$ cat src/rtl/btb_update_ctrl_if.sv
// rtl/btb_update_ctrl_if.sv - EX resolution, flush/redirect and BTB write-slot signals
// master = pipeline/fetch side, slave = update controller.
interface btb_update_ctrl_if;
   logic        ex_valid;
   logic        ex_ready;
   logic [31:0] ex_pc;
   logic        ex_taken;
   logic [31:0] ex_target;
   logic        ex_pred_taken;
   logic [31:0] ex_pred_target;
   logic        flush;
   logic [31:0] redirect_pc;
   logic        btb_req;
   logic        btb_grant;
   logic        btb_force;
   logic        btb_wen;
   logic [1:0]  btb_widx;
   logic [62:0] btb_wentry;

   modport master (
      output ex_valid, ex_pc, ex_taken, ex_target, ex_pred_taken, ex_pred_target, btb_grant,
      input  ex_ready, flush, redirect_pc, btb_req, btb_force, btb_wen, btb_widx, btb_wentry
   );

   modport slave (
      input  ex_valid, ex_pc, ex_taken, ex_target, ex_pred_taken, ex_pred_target, btb_grant,
      output ex_ready, flush, redirect_pc, btb_req, btb_force, btb_wen, btb_widx, btb_wentry
   );
endinterface

$ cat src/rtl/btb_update_ctrl.sv
// rtl/btb_update_ctrl.sv - BTB write sequencer with 2-bit shadow counters and write queue
// Entry layout: [62] valid, [61:60] idx, [59:32] tag, [31:0] target.
module btb_update_ctrl #(
   parameter int         QDEPTH       = 2,
   parameter logic [1:0] CNT_INIT     = 2'b01,
   parameter int         STARVE_LIMIT = 4
) (
   input logic CLK,
   input logic RST,
   btb_update_ctrl_if.slave bus
);
   localparam int PW = (QDEPTH > 1) ? $clog2(QDEPTH) : 1;
   localparam int SW = $clog2(STARVE_LIMIT + 1);

   typedef enum logic {IDLE, REQ} state_t;

   state_t        state_q;
   logic [62:0]   q_mem_q [QDEPTH];
   logic [PW-1:0] wptr_q;
   logic [PW-1:0] rptr_q;
   logic [PW:0]   count_q;
   logic [PW:0]   count_d;

   logic          sh_valid_q [4];
   logic [27:0]   sh_tag_q   [4];
   logic [1:0]    sh_cnt_q   [4];

   logic          flush_q;
   logic [31:0]   redirect_q;
   logic          force_q;
   logic [SW-1:0] starve_q;
   logic [SW-1:0] starve_d;

   logic          q_full;
   logic          accept;
   logic [1:0]    idx;
   logic [27:0]   pc_tag;
   logic          hit;
   logic [1:0]    base;
   logic [1:0]    cnt_new;
   logic          install;
   logic          invalidate;
   logic          push;
   logic [62:0]   push_entry;
   logic          mispredict;
   logic          req;
   logic          pop;

   assign q_full  = (count_q == (PW+1)'(QDEPTH));
   assign accept  = bus.ex_valid & ~q_full;
   assign idx     = bus.ex_pc[3:2];
   assign pc_tag  = bus.ex_pc[31:4];
   assign hit     = sh_valid_q[idx] & (sh_tag_q[idx] == pc_tag);
   assign base    = hit ? sh_cnt_q[idx] : CNT_INIT;

   always_comb begin
      cnt_new = base;
      if (bus.ex_taken) begin
         if (base != 2'b11) cnt_new = base + 2'b01;
      end else if (base != 2'b00) begin
         cnt_new = base - 2'b01;
      end
   end

   // Upper counter bit set means "predict taken": keep or install the entry.
   assign install    = cnt_new[1];
   assign invalidate = ~cnt_new[1] & hit;
   assign push       = accept & (install | invalidate);
   assign push_entry = install ? {1'b1, idx, pc_tag, bus.ex_target}
                               : {1'b0, idx, sh_tag_q[idx], 32'h0};

   assign mispredict = accept & ((bus.ex_taken != bus.ex_pred_taken) |
                       (bus.ex_taken & bus.ex_pred_taken & (bus.ex_target != bus.ex_pred_target)));

   assign req     = (state_q == REQ);
   assign pop     = req & bus.btb_grant;
   assign count_d = count_q + (PW+1)'(push) - (PW+1)'(pop);

   always_comb begin
      starve_d = starve_q;
      if (pop) begin
         starve_d = '0;
      end else if (req && (starve_q != SW'(STARVE_LIMIT))) begin
         starve_d = starve_q + SW'(1);
      end
   end

   assign bus.ex_ready    = ~q_full;
   assign bus.flush       = flush_q;
   assign bus.redirect_pc = redirect_q;
   assign bus.btb_req     = req;
   assign bus.btb_force   = force_q;
   assign bus.btb_wen     = pop;
   assign bus.btb_wentry  = q_mem_q[rptr_q];
   assign bus.btb_widx    = q_mem_q[rptr_q][61:60];

   always_ff @(posedge CLK) begin
      if (RST) begin
         state_q    <= IDLE;
         wptr_q     <= '0;
         rptr_q     <= '0;
         count_q    <= '0;
         flush_q    <= 1'b0;
         redirect_q <= 32'h0;
         force_q    <= 1'b0;
         starve_q   <= '0;
         for (int k = 0; k < 4; k++) begin
            sh_valid_q[k] <= 1'b0;
            sh_tag_q[k]   <= 28'h0;
            sh_cnt_q[k]   <= CNT_INIT;
         end
      end else begin
         count_q <= count_d;
         if (push) begin
            q_mem_q[wptr_q] <= push_entry;
            wptr_q          <= wptr_q + PW'(1);
         end
         if (pop) rptr_q <= rptr_q + PW'(1);

         flush_q <= mispredict;
         if (mispredict) redirect_q <= bus.ex_taken ? bus.ex_target : bus.ex_pc + 32'd4;

         if (accept) begin
            sh_cnt_q[idx] <= cnt_new;
            if (install) begin
               sh_valid_q[idx] <= 1'b1;
               sh_tag_q[idx]   <= pc_tag;
            end else if (hit) begin
               sh_valid_q[idx] <= 1'b0;
            end
         end

         starve_q <= starve_d;
         force_q  <= (starve_d == SW'(STARVE_LIMIT));

         case (state_q)
            IDLE:    if (count_d != '0) state_q <= REQ;
            REQ:     if (count_d == '0) state_q <= IDLE;
            default: state_q <= IDLE;
         endcase
      end
   end
endmodule

$ cat src/flat_wrapper.sv
// flat-port wrapper written by rule: the top's interface ports become plain ports
module btb_update_ctrl_flat 
#(
   parameter int         QDEPTH       = 2,
   parameter logic [1:0] CNT_INIT     = 2'b01,
   parameter int         STARVE_LIMIT = 4
)
  (CLK, RST, bus_ex_valid, bus_ex_pc, bus_ex_taken, bus_ex_target, bus_ex_pred_taken, bus_ex_pred_target, bus_btb_grant, bus_ex_ready, bus_flush, bus_redirect_pc, bus_btb_req, bus_btb_force, bus_btb_wen, bus_btb_widx, bus_btb_wentry);
  btb_update_ctrl_if bus_i ();
  input logic CLK;
  input logic RST;
  input wire logic [$bits(bus_i.ex_valid)-1:0] bus_ex_valid;
  input wire logic [$bits(bus_i.ex_pc)-1:0] bus_ex_pc;
  input wire logic [$bits(bus_i.ex_taken)-1:0] bus_ex_taken;
  input wire logic [$bits(bus_i.ex_target)-1:0] bus_ex_target;
  input wire logic [$bits(bus_i.ex_pred_taken)-1:0] bus_ex_pred_taken;
  input wire logic [$bits(bus_i.ex_pred_target)-1:0] bus_ex_pred_target;
  input wire logic [$bits(bus_i.btb_grant)-1:0] bus_btb_grant;
  output wire logic [$bits(bus_i.ex_ready)-1:0] bus_ex_ready;
  output wire logic [$bits(bus_i.flush)-1:0] bus_flush;
  output wire logic [$bits(bus_i.redirect_pc)-1:0] bus_redirect_pc;
  output wire logic [$bits(bus_i.btb_req)-1:0] bus_btb_req;
  output wire logic [$bits(bus_i.btb_force)-1:0] bus_btb_force;
  output wire logic [$bits(bus_i.btb_wen)-1:0] bus_btb_wen;
  output wire logic [$bits(bus_i.btb_widx)-1:0] bus_btb_widx;
  output wire logic [$bits(bus_i.btb_wentry)-1:0] bus_btb_wentry;
  assign bus_i.ex_valid = bus_ex_valid;
  assign bus_i.ex_pc = bus_ex_pc;
  assign bus_i.ex_taken = bus_ex_taken;
  assign bus_i.ex_target = bus_ex_target;
  assign bus_i.ex_pred_taken = bus_ex_pred_taken;
  assign bus_i.ex_pred_target = bus_ex_pred_target;
  assign bus_i.btb_grant = bus_btb_grant;
  assign bus_ex_ready = bus_i.ex_ready;
  assign bus_flush = bus_i.flush;
  assign bus_redirect_pc = bus_i.redirect_pc;
  assign bus_btb_req = bus_i.btb_req;
  assign bus_btb_force = bus_i.btb_force;
  assign bus_btb_wen = bus_i.btb_wen;
  assign bus_btb_widx = bus_i.btb_widx;
  assign bus_btb_wentry = bus_i.btb_wentry;
  btb_update_ctrl #(.QDEPTH(QDEPTH), .CNT_INIT(CNT_INIT), .STARVE_LIMIT(STARVE_LIMIT)) u_core (.CLK(CLK), .RST(RST), .bus(bus_i));
endmodule
$ cat config.mk
export PLATFORM = asap7
export DESIGN_NAME = btb_update_ctrl_flat
export DESIGN_NICKNAME = d
export VERILOG_FILES = /design/src/rtl/btb_update_ctrl_if.sv /design/src/rtl/btb_update_ctrl.sv /design/src/flat_wrapper.sv
export SDC_FILE = /design/constraint.sdc
export NUM_CORES = 1
export LEC_CHECK = 0
export BUFFER_PORTS_ARGS = -buffer_cell BUFx2_ASAP7_75t_R
export CORE_ASPECT_RATIO = 1.2
export CORE_MARGIN = 1
export CORE_UTILIZATION = 27
export CORNER = BC
export CTS_CLUSTER_SIZE = 40
export DETAILED_ROUTE_END_ITERATION = 16
export PLACE_DENSITY = 0.53
export REMOVE_ABC_BUFFERS = 1
export SLEW_MARGIN = 0
export SYNTH_ARGS = -nofsm -noshare
export SYNTH_HDL_FRONTEND = slang
export SYNTH_SLANG_ARGS = --single-unit
$ cat constraint.sdc
# times in ps, capacitances in fF
create_clock -name CLK -period 416 [get_ports CLK]
set_input_delay 41.6 -clock CLK [delete_from_list [all_inputs] [get_ports CLK]]
set_output_delay 41.6 -clock CLK [all_outputs]
set_load 1 [all_outputs]
==> impl_metrics.ini, run 1 <==
[clocking]
ctsHoldBuffers = 28
cts-resized-gates = 0
clkLatencyLatePin_ps = 70
numCtsBuffers = 17
cts_setup_buffers = 0
cts_num_sinks = 293
ctsRootBufferMaster = BUFx8
htreeDepth = 1
clockBufferDepth = 3
clkTransAtPathRegs_ps = 15
cts_tree = built

[sta]
fmax_mhz = 2720
setup_tns_ps = 0
finalHoldViolCount = 0
maxSlewViolCount = 0
fin_crit_ps = 367
final-setup-viol-count = 0
max_slew.worst_pin.slew_ps = 224
clock_skew_ps = 8.48
fin_crit_sh_pct = 88.3
rsz0062_at_grt = no
setup_slack_ps = 48.7
timing.hold.ws_ps = 2.92
slew_headroom_pct = 29.9

[finish]
final_cell_mix = DFFHQNx1 (292), BUFx2 (237), INVx1 (192), AND3x1 (173), AO21x2 (171)
nets = 2170
n_antenna_cell = 0
syn_to_final_growth_pct = 11.1
stdcell_count = 2376
drive_gt1_share_pct = 42.2
fillers = 4000
postLayoutCellArea_sq_um = 261
final_common_cell = DFFHQNx1

[pwr]
p_clk_share_pct = 25.1
pwr-share-seq_pct = 45.0
p_int_w = 0.00236
combPwrFrac_pct = 29.9
peakVddDrop_mv = 5.04
p_sw_share_pct = 28.5
power_leakage_nw = 170
p_sw_w = 0.000945
cellPowerDensity_nw_per_um2 = 12700

[floorplanning]
fp.coreArea_sq_um = 862
dieArea_sq_um = 992
ioPinCount = 204
die_height_um = 34.3
std_cell_rows = 119
die_w_um = 28.9
initial_core_util_pct = 27.2

[setup_path]
worstPathRequired_ps = 476
cp.arrival_ps = 427
crit_chain = NAND2x1 -> OA211x2 -> AO21x1 -> XOR2x2 -> OR5x1 -> OR5x2 -> OA31x2 -> AO211x2 -> BUFx24 -> AND3x1 -> AO21x2
cp_max_fo = 79
cp-start-kind = flop
end_kind = flop
max_stage_delay_ps = 49
critical_path_class = flop to flop
crit_slowest_cell = OR5x2

[synth]
yosys_warnings = 1
synth_cells = 1917
synth_area_sq_um = 235
avgSynthCellArea_sq_um = 0.122
synth_cell_types = 42
synthArstFlopShare_pct = 0
synth_seq_cells = 293
yosysSeqAreaShare_pct = 36.4
synth_ff_type = DFFHQNx1

[placed_design]
post-place-cells = 2316
gp_congestion = 0.552
dp_hpwl_mm = 4.56
dpl_cell_area_sq_um = 252
portBuffers = 203
place_ws_ps = 16.4

[grt]
grt_max_degree = 84
grt_pass1_wl_mm = 9.49
grt-ovfl-total = 0
grt_pass1_vias = 15686
grtUsageTotal_pct = 7.59

[drt]
dr.pass1.iters = 4
post_drt_wl_per_cell_um = 2.73
antenna_left = 0
first_iter_violations = 324
finalWirelength_mm = 6.50
viasPerCell = 7.27
num_vias = 17283
route.detailed.drc = 0

[min_path]
hp-class = input pin to flop

[flow_run]
maxCapViolCount = 0

[run_status]
status = completed
## worst paths after layout
path	endpoint	slack [ps]	cells past startpoint	startpoint
worst min-delay path	u_core.q_mem_q[1][11]$_DFFE_PP_	3	3	bus_ex_target[11]
worst min register to register	u_core.sh_cnt_q[2][1]$_SDFFCE_PN0P_	44	2	u_core.sh_cnt_q[2][1]$_SDFFCE_PN0P_
worst max-delay path	u_core.q_mem_q[1][12]$_DFFE_PP_	49	11	u_core.sh_tag_q[3][14]$_DFFE_PP_
worst max register to register	u_core.q_mem_q[1][12]$_DFFE_PP_	49	11	u_core.sh_tag_q[3][14]$_DFFE_PP_
## per-stage QoR
step / power [W] / util (%)
2_1_floorplan: 0.00224 / -
3_3_place_gp: 0.00251 / 29.2
3_5_place_dp: 0.00251 / 29.2
4_1_cts: 0.00333 / 30.2
5_1_grt: 0.00340 / 30.2
6_report: 0.00331 / 30.2
## state kept, by name, indices dropped and copies added (netlist names), named ones only
signal                  count
u_core.starve_q             3
u_core.wptr_q               1
u_core.count_q              2
u_core.bus.redirect_pc     32
u_core.q_mem_q            126
u_core.sh_valid_q           4
u_core.bus.btb_req          1
u_core.bus.btb_force        1
u_core.sh_tag_q           112
u_core.rptr_q               1
u_core.bus.flush            1
u_core.sh_cnt_q             8
## kinds of logic after synthesis
| kind of cell | after synthesis | share of synthesized area [%] |
|---|---|---|
| fa+ha+maj | 1 | 0.0559 |
| buf+inv | 367 | 9.87 |
| simple gates | 643 | 24.7 |
| compound gates | 540 | 24.0 |
| xor+xnor | 73 | 4.99 |
| flops | 293 | 36.4 |
## per-layer routing
metal | part of all wire [%] | routed length (um) | GRT usage [%] | up-vias
M4 | 8.3 | 541 | 1.88 | 112
M2 | 41 | 2650 | 17.9 | 9605
M7 | 0 | 0 | 0 | -
M3 | 48 | 3130 | 15.6 | 898
M1 | - | - | - | 6668
M5 | 2.7 | 174 | 1.46 | 0
M6 | 0 | 0 | 0 | 0
## power by group through the flow
stage               clock (W)  combinational, W  sequential [W]
floorplan                   0          0.000713         0.00153
global placement            0          0.000984         0.00153
detailed placement          0          0.000987         0.00153
CTS                  0.000835          0.000997         0.00149
global route         0.000864           0.00104         0.00150
finish               0.000829          0.000990         0.00149
## synthesized netlist by cell type (2+ instances only)
cell	number	area (sq um)
BUFx4f	3	0.350
NAND2x1	170	14.9
AO32x1	6	0.700
BUFx2	130	9.48
OA31x2	2	0.437
INVx1	192	8.40
XNOR2x2	26	4.17
NOR2x1	135	11.8
OR2x2	9	0.787
NOR3x1	2	0.321
AO22x1	7	0.919
AND2x2	71	6.21
BUFx12f	2	0.525
BUFx3	23	2.01
AO21x1	105	9.19
XOR2x2	46	7.38
OR5x1	6	0.700
AND4x1	33	3.37
AND3x1	173	15.1
AO211x2	2	0.467
AO221x1	3	0.437
OAI21x1	16	1.87
OA211x2	68	7.93
OA21x2	136	13.9
AND5x1	6	0.700
OR3x1	18	1.57
DFFHQNx1	293	85.4
AO21x2	171	17.5
BUFx6f	16	2.33
OR4x1	15	1.53
AOI21x1	21	2.45
## final cells by class
type                            instances  area [sq um]  area share [%]
Sequential cell                       293          85.5            32.8
Clock inverter                          3         0.292           0.112
Inverter                              193          8.46            3.24
Tap cell                              298          8.69            3.33
Timing Repair Buffer                  306          25.4            9.72
Multi-Input combinational cell       1257           126            48.4
Clock buffer                           26          6.44            2.47
## worst max-delay path: cells and delay by family, from the launching register on
kind            cells  cell delay [ps]
flops               1               44
compound gates      5              104
xor+xnor            1               19
buf+inv             1               24
simple gates        4              119
No activity file was read; power rests on OpenSTA's default activity.
==> run 2, diff against run 1 <==
- BUFFER_PORTS_ARGS: -buffer_cell BUFx2_ASAP7_75t_R -> not set
- CORE_MARGIN: 1 -> not set
- DONT_BUFFER_PORTS: not set -> 1
- PLACE_DENSITY: 0.53 -> 0.51
- clock period: 416 -> 400 ps (I/O delays scaled with it)
==> impl_metrics.ini, run 2 (same netlist as run 1, synthesis figures left out) <==
[run_status]
status = completed

[finish]
final_common_cell = DFFHQNx1
seqCellArea_sq_um = 85.5
syn_to_final_growth_pct = 10.2
top_register = u_core.q_mem_q
n_antenna_cell = 0
multi_input_area_sq_um = 126
largest_register_ffs = 126
nets = 2119
final_cell_mix = DFFHQNx1 (292), INVx1 (192), BUFx2 (192), AND3x1 (173), AO21x2 (171)
drive_gt1_share_pct = 40.7
fillers = 4024
stdcell_count = 2325

[floorplanning]
std_cell_rows = 119
die_w_um = 28.9
dieArea_sq_um = 992
die_height_um = 34.3
initial_core_util_pct = 27.2
fp.coreArea_sq_um = 862
ioPinCount = 204

[min_path]
min_path_cells = 3
hp-class = input pin to flop

[pwr]
cellPowerDensity_nw_per_um2 = 13400
power.total_w = 0.00346
power_leakage_nw = 171
peakVddDrop_mv = 5.69

[drt]
antenna_left = 0
dr.pass1.iters = 4
finalWirelength_mm = 7.17
post_drt_wl_per_cell_um = 3.08
first_iter_violations = 342
route.detailed.drc = 0
viasPerCell = 7.60
num_vias = 17664

[clocking]
clockBufferDepth = 3
htreeDepth = 1
cts_num_sinks = 293
cts-resized-gates = 0
clkLatencyLatePin_ps = 71
ctsRootBufferMaster = BUFx8
cts_setup_buffers = 0
ctsHoldBuffers = 188
cts_tree = built
numCtsBuffers = 18
clkTransAtPathRegs_ps = 14

[setup_path]
crit_chain = AND2x2 -> AO21x1 -> XNOR2x2 -> AND2x2 -> OR5x1 -> OR5x2 -> BUFx3 -> NOR3x2 -> AO211x2 -> BUFx24 -> AND3x1 -> BUFx2 -> AO21x2
cp.arrival_ps = 436
critical_path_class = input pin to flop
worstPathRequired_ps = 458
end_kind = flop
crit_slowest_cell = OR5x2
reg2reg_depth = 13
cp-start-kind = input pin
max_stage_delay_ps = 44
critPathMostFrequentCell = AND2x2
cp_max_fo = 100

[placed_design]
portBuffers = 0
gp_congestion = 0.556
post-place-cells = 2102
place_ws_ps = -12.6
dp_hpwl_mm = 4.42

[grt]
grtUsageTotal_pct = 8.33
grt_max_degree = 122
grt_pass1_wl_mm = 10.1
grt_pass1_vias = 15579
grt-ovfl-total = 0

[sta]
timing.hold.ws_ps = 3.16
fmax_mhz = 2640
final-setup-viol-count = 0
slew_headroom_pct = 22.4
maxSlewViolCount = 0
fin_crit_ps = 378
max_slew.worst_pin.slew_ps = 248
fin_crit_sh_pct = 94.5
clock_skew_ps = 8.55
setup_slack_ps = 21.9
rsz0062_at_grt = no
finalHoldViolCount = 0

[flow_run]
maxCapViolCount = 0
run 2: per-layer routing:
metal | track usage, % | routed length [um]
M7 | 0 | 0
M6 | 0 | 11
M5 | 1.56 | 190
M4 | 2.59 | 772
M3 | 16.2 | 3310
M2 | 20.3 | 2880
run 2: path summary, 6_finish.rpt:
| path | end | startpoint | slack, ps |
|---|---|---|---|
| setup / recovery | u_core.q_mem_q[0][5]$_DFFE_PP_ | bus_ex_pc[2] | 22 |
| hold / removal | u_core.bus.redirect_pc[15]$_SDFFE_PP0P_ | bus_ex_target[15] | 3 |
| setup reg to reg | u_core.q_mem_q[0][5]$_DFFE_PP_ | u_core.sh_tag_q[3][14]$_DFFE_PP_ | 25 |
| hold reg to reg | u_core.sh_cnt_q[0][1]$_SDFFCE_PN0P_ | u_core.sh_cnt_q[0][1]$_SDFFCE_PN0P_ | 43 |
run 2: final cells by class:
type                            count  area share (%)
Inverter                          193            3.27
Timing Repair Buffer              254            8.30
Tap cell                          298            3.36
Clock buffer                       24            2.75
Multi-Input combinational cell   1257            48.8
Sequential cell                   293            33.0
Clock inverter                      6           0.535
run 2: worst max-delay path, delay by kind of cell:
kind	cells	cell delay, ps
buffers and inverters	3	57
and+or+nand+nor	6	166
xor gates and xnor gates	1	18
AOI/OAI and AO/OA	3	63
run 2: power by group:
group	leakage, nW	switching, W	internal, W
Sequential	46.5	0.000120	0.00143
Clock	7.87	0.000455	0.000523
Combinational	116	0.000412	0.000525
Total	171	0.000987	0.00248
run 2: through the flow:
| step | util (%) | area [sq um] | setup TNS, ps |
|---|---|---|---|
| 3_3_place_gp | 27.3 | 236 | -462 |
| 3_5_place_dp | 27.3 | 236 | -997 |
| 2_1_floorplan | - | 220 | -38913 |
| 6_report | 30.0 | 259 | 0 |
| 5_1_grt | 30.0 | 259 | 0 |
| 4_1_cts | 29.9 | 258 | 0 |
==> run 3, diff against run 2 <==
- REMOVE_ABC_BUFFERS: 1 -> not set
==> impl_metrics.ini, run 3 (same netlist as run 1, synthesis figures left out) <==
[drt]
finalWirelength_mm = 7.22
route.detailed.drc = 0
num_vias = 17499
antenna_left = 0
first_iter_violations = 400
post_drt_wl_per_cell_um = 3.12
viasPerCell = 7.56
dr.pass1.iters = 4

[setup_path]
critical_path_class = flop to flop
max_stage_delay_ps = 45
critPathMostFrequentCell = BUFx6f
end_kind = flop
reg2reg_depth = 11
cp.arrival_ps = 413
cp_max_fo = 28
crit_chain = NAND2x1 -> OA211x2 -> AO21x1 -> XOR2x2 -> OR5x1 -> OR5x2 -> OA31x2 -> OR4x2 -> BUFx6f -> BUFx6f -> AO21x2
worstPathRequired_ps = 462
cp-start-kind = flop
crit_slowest_cell = OR5x2

[sta]
final-setup-viol-count = 0
fin_crit_ps = 351
setup_slack_ps = 49.1
slew_headroom_pct = 33.2
maxSlewViolCount = 0
clock_skew_ps = 6.69
fin_crit_sh_pct = 87.7
fmax_mhz = 2850
finalHoldViolCount = 0
setup_tns_ps = 0
rsz0062_at_grt = no
max_slew.worst_pin.slew_ps = 214

[finish]
final_cell_mix = DFFHQNx1 (292), INVx1 (192), BUFx2 (183), AND3x1 (173), AO21x2 (171)
top_register = u_core.q_mem_q
largest_register_ffs = 126
syn_to_final_growth_pct = 9.40
drive_gt1_share_pct = 40.4
nets = 2110
stdcell_count = 2316
n_antenna_cell = 0
utilization_pct = 29.8
final_common_cell = DFFHQNx1

[floorplanning]
dieArea_sq_um = 992
std_cell_rows = 119
die_height_um = 34.3
die_w_um = 28.9
ioPinCount = 204
fp.coreArea_sq_um = 862
initial_core_util_pct = 27.2

[min_path]
min_path_cells = 2
hp-class = input pin to flop

[pwr]
p_int_w = 0.00241
peakVddDrop_mv = 6.58
combPwrFrac_pct = 28.0
pwr-share-seq_pct = 46.0
p_clk_share_pct = 26.1
power_leakage_nw = 170
p_sw_share_pct = 28.1
p_sw_w = 0.000943
cellPowerDensity_nw_per_um2 = 13100

[grt]
grtUsageTotal_pct = 8.38
grt_pass1_wl_mm = 10.1
grt_max_degree = 121
grt_pass1_vias = 15482
m4_usage_pct = 2.98
grt-ovfl-total = 0
m2_usage_pct = 18.2
grtUsagem3_pct = 17.8
top_usage_layer = M2

[flow_run]
maxCapViolCount = 0

[placed_design]
dp_hpwl_mm = 4.65
gp_congestion = 0.574
place_ws_ps = 2.91
post-place-cells = 2105
portBuffers = 0

[synth]
syn_nets = 2019

[clocking]
htreeDepth = 1
clkTransAtPathRegs_ps = 17
cts_setup_buffers = 0
cts_num_sinks = 293
numCtsBuffers = 17
clockBufferDepth = 3
ctsRootBufferMaster = BUFx8
cts_tree = built
clkLatencyLatePin_ps = 68

[run_status]
status = completed
[run 3: power groups by stage]
stage,combinational (W),sequential [W],clock [W]
after floorplan,0.000811,0.00157,0
after global placement,0.000841,0.00158,0
after detailed placement,0.000846,0.00158,0
after CTS,0.000928,0.00154,0.000882
after global routing,0.000984,0.00155,0.000911
final,0.000937,0.00154,0.000874
[run 3: area by class of cell]
type	instances	area, sq um
fill	3951	606
multi-input combinational	1257	126
sequential	293	85.5
timing repair buffer	246	21.2
tap	298	8.69
inverter	193	8.46
clock buffer	24	6.42
clock inverter	5	0.437
[run 3: timing repair]
item | in CTS | in global routing
hold endpoints to repair | 253 | 29
setup endpoints to repair | 0 | 0
hold buffers | 177 | 4
resized for setup | 0 | 0
[run 3: worst paths after layout]
kind,start,to,slack [ps]
worst min-delay path,RST,u_core.sh_valid_q[0]$_SDFFCE_PN0P_,4
worst min register to register,u_core.sh_cnt_q[2][1]$_SDFFCE_PN0P_,u_core.sh_cnt_q[2][1]$_SDFFCE_PN0P_,42
worst max register to register,u_core.sh_tag_q[3][21]$_DFFE_PP_,u_core.q_mem_q[1][3]$_DFFE_PP_,49
worst max-delay path,u_core.sh_tag_q[3][21]$_DFFE_PP_,u_core.q_mem_q[1][3]$_DFFE_PP_,49
[run 3: worst max-delay path: cells and delay by family, from the launching register on]
family / cells / cell delay (ps)
and+or+nand+nor: 4 / 118
AOI/OAI and AO/OA: 4 / 91
DFF: 1 / 44
xor gates and xnor gates: 1 / 19
buffers and inverters: 2 / 48
[run 3: layer usage]
layer / wire length [um] / vias up
M6: 0 / 0
M4: 765 / 156
M3: 3580 / 1003
M5: 213 / 2
M7: 0 / -
M2: 2660 / 9791
M1: - / 6547
[run 3: through the flow]
| stage | total power [W] | hold WS [ps] | cell area (sq um) |
|---|---|---|---|
| after floorplan | 0.00238 | 40.5 | 235 |
| after global placement | 0.00242 | 41.4 | 236 |
| after detailed placement | 0.00242 | 41.6 | 236 |
| after CTS | 0.00335 | 0.0970 | 256 |
| after global routing | 0.00344 | 0.600 | 257 |
| final | 0.00335 | 4.15 | 257 |
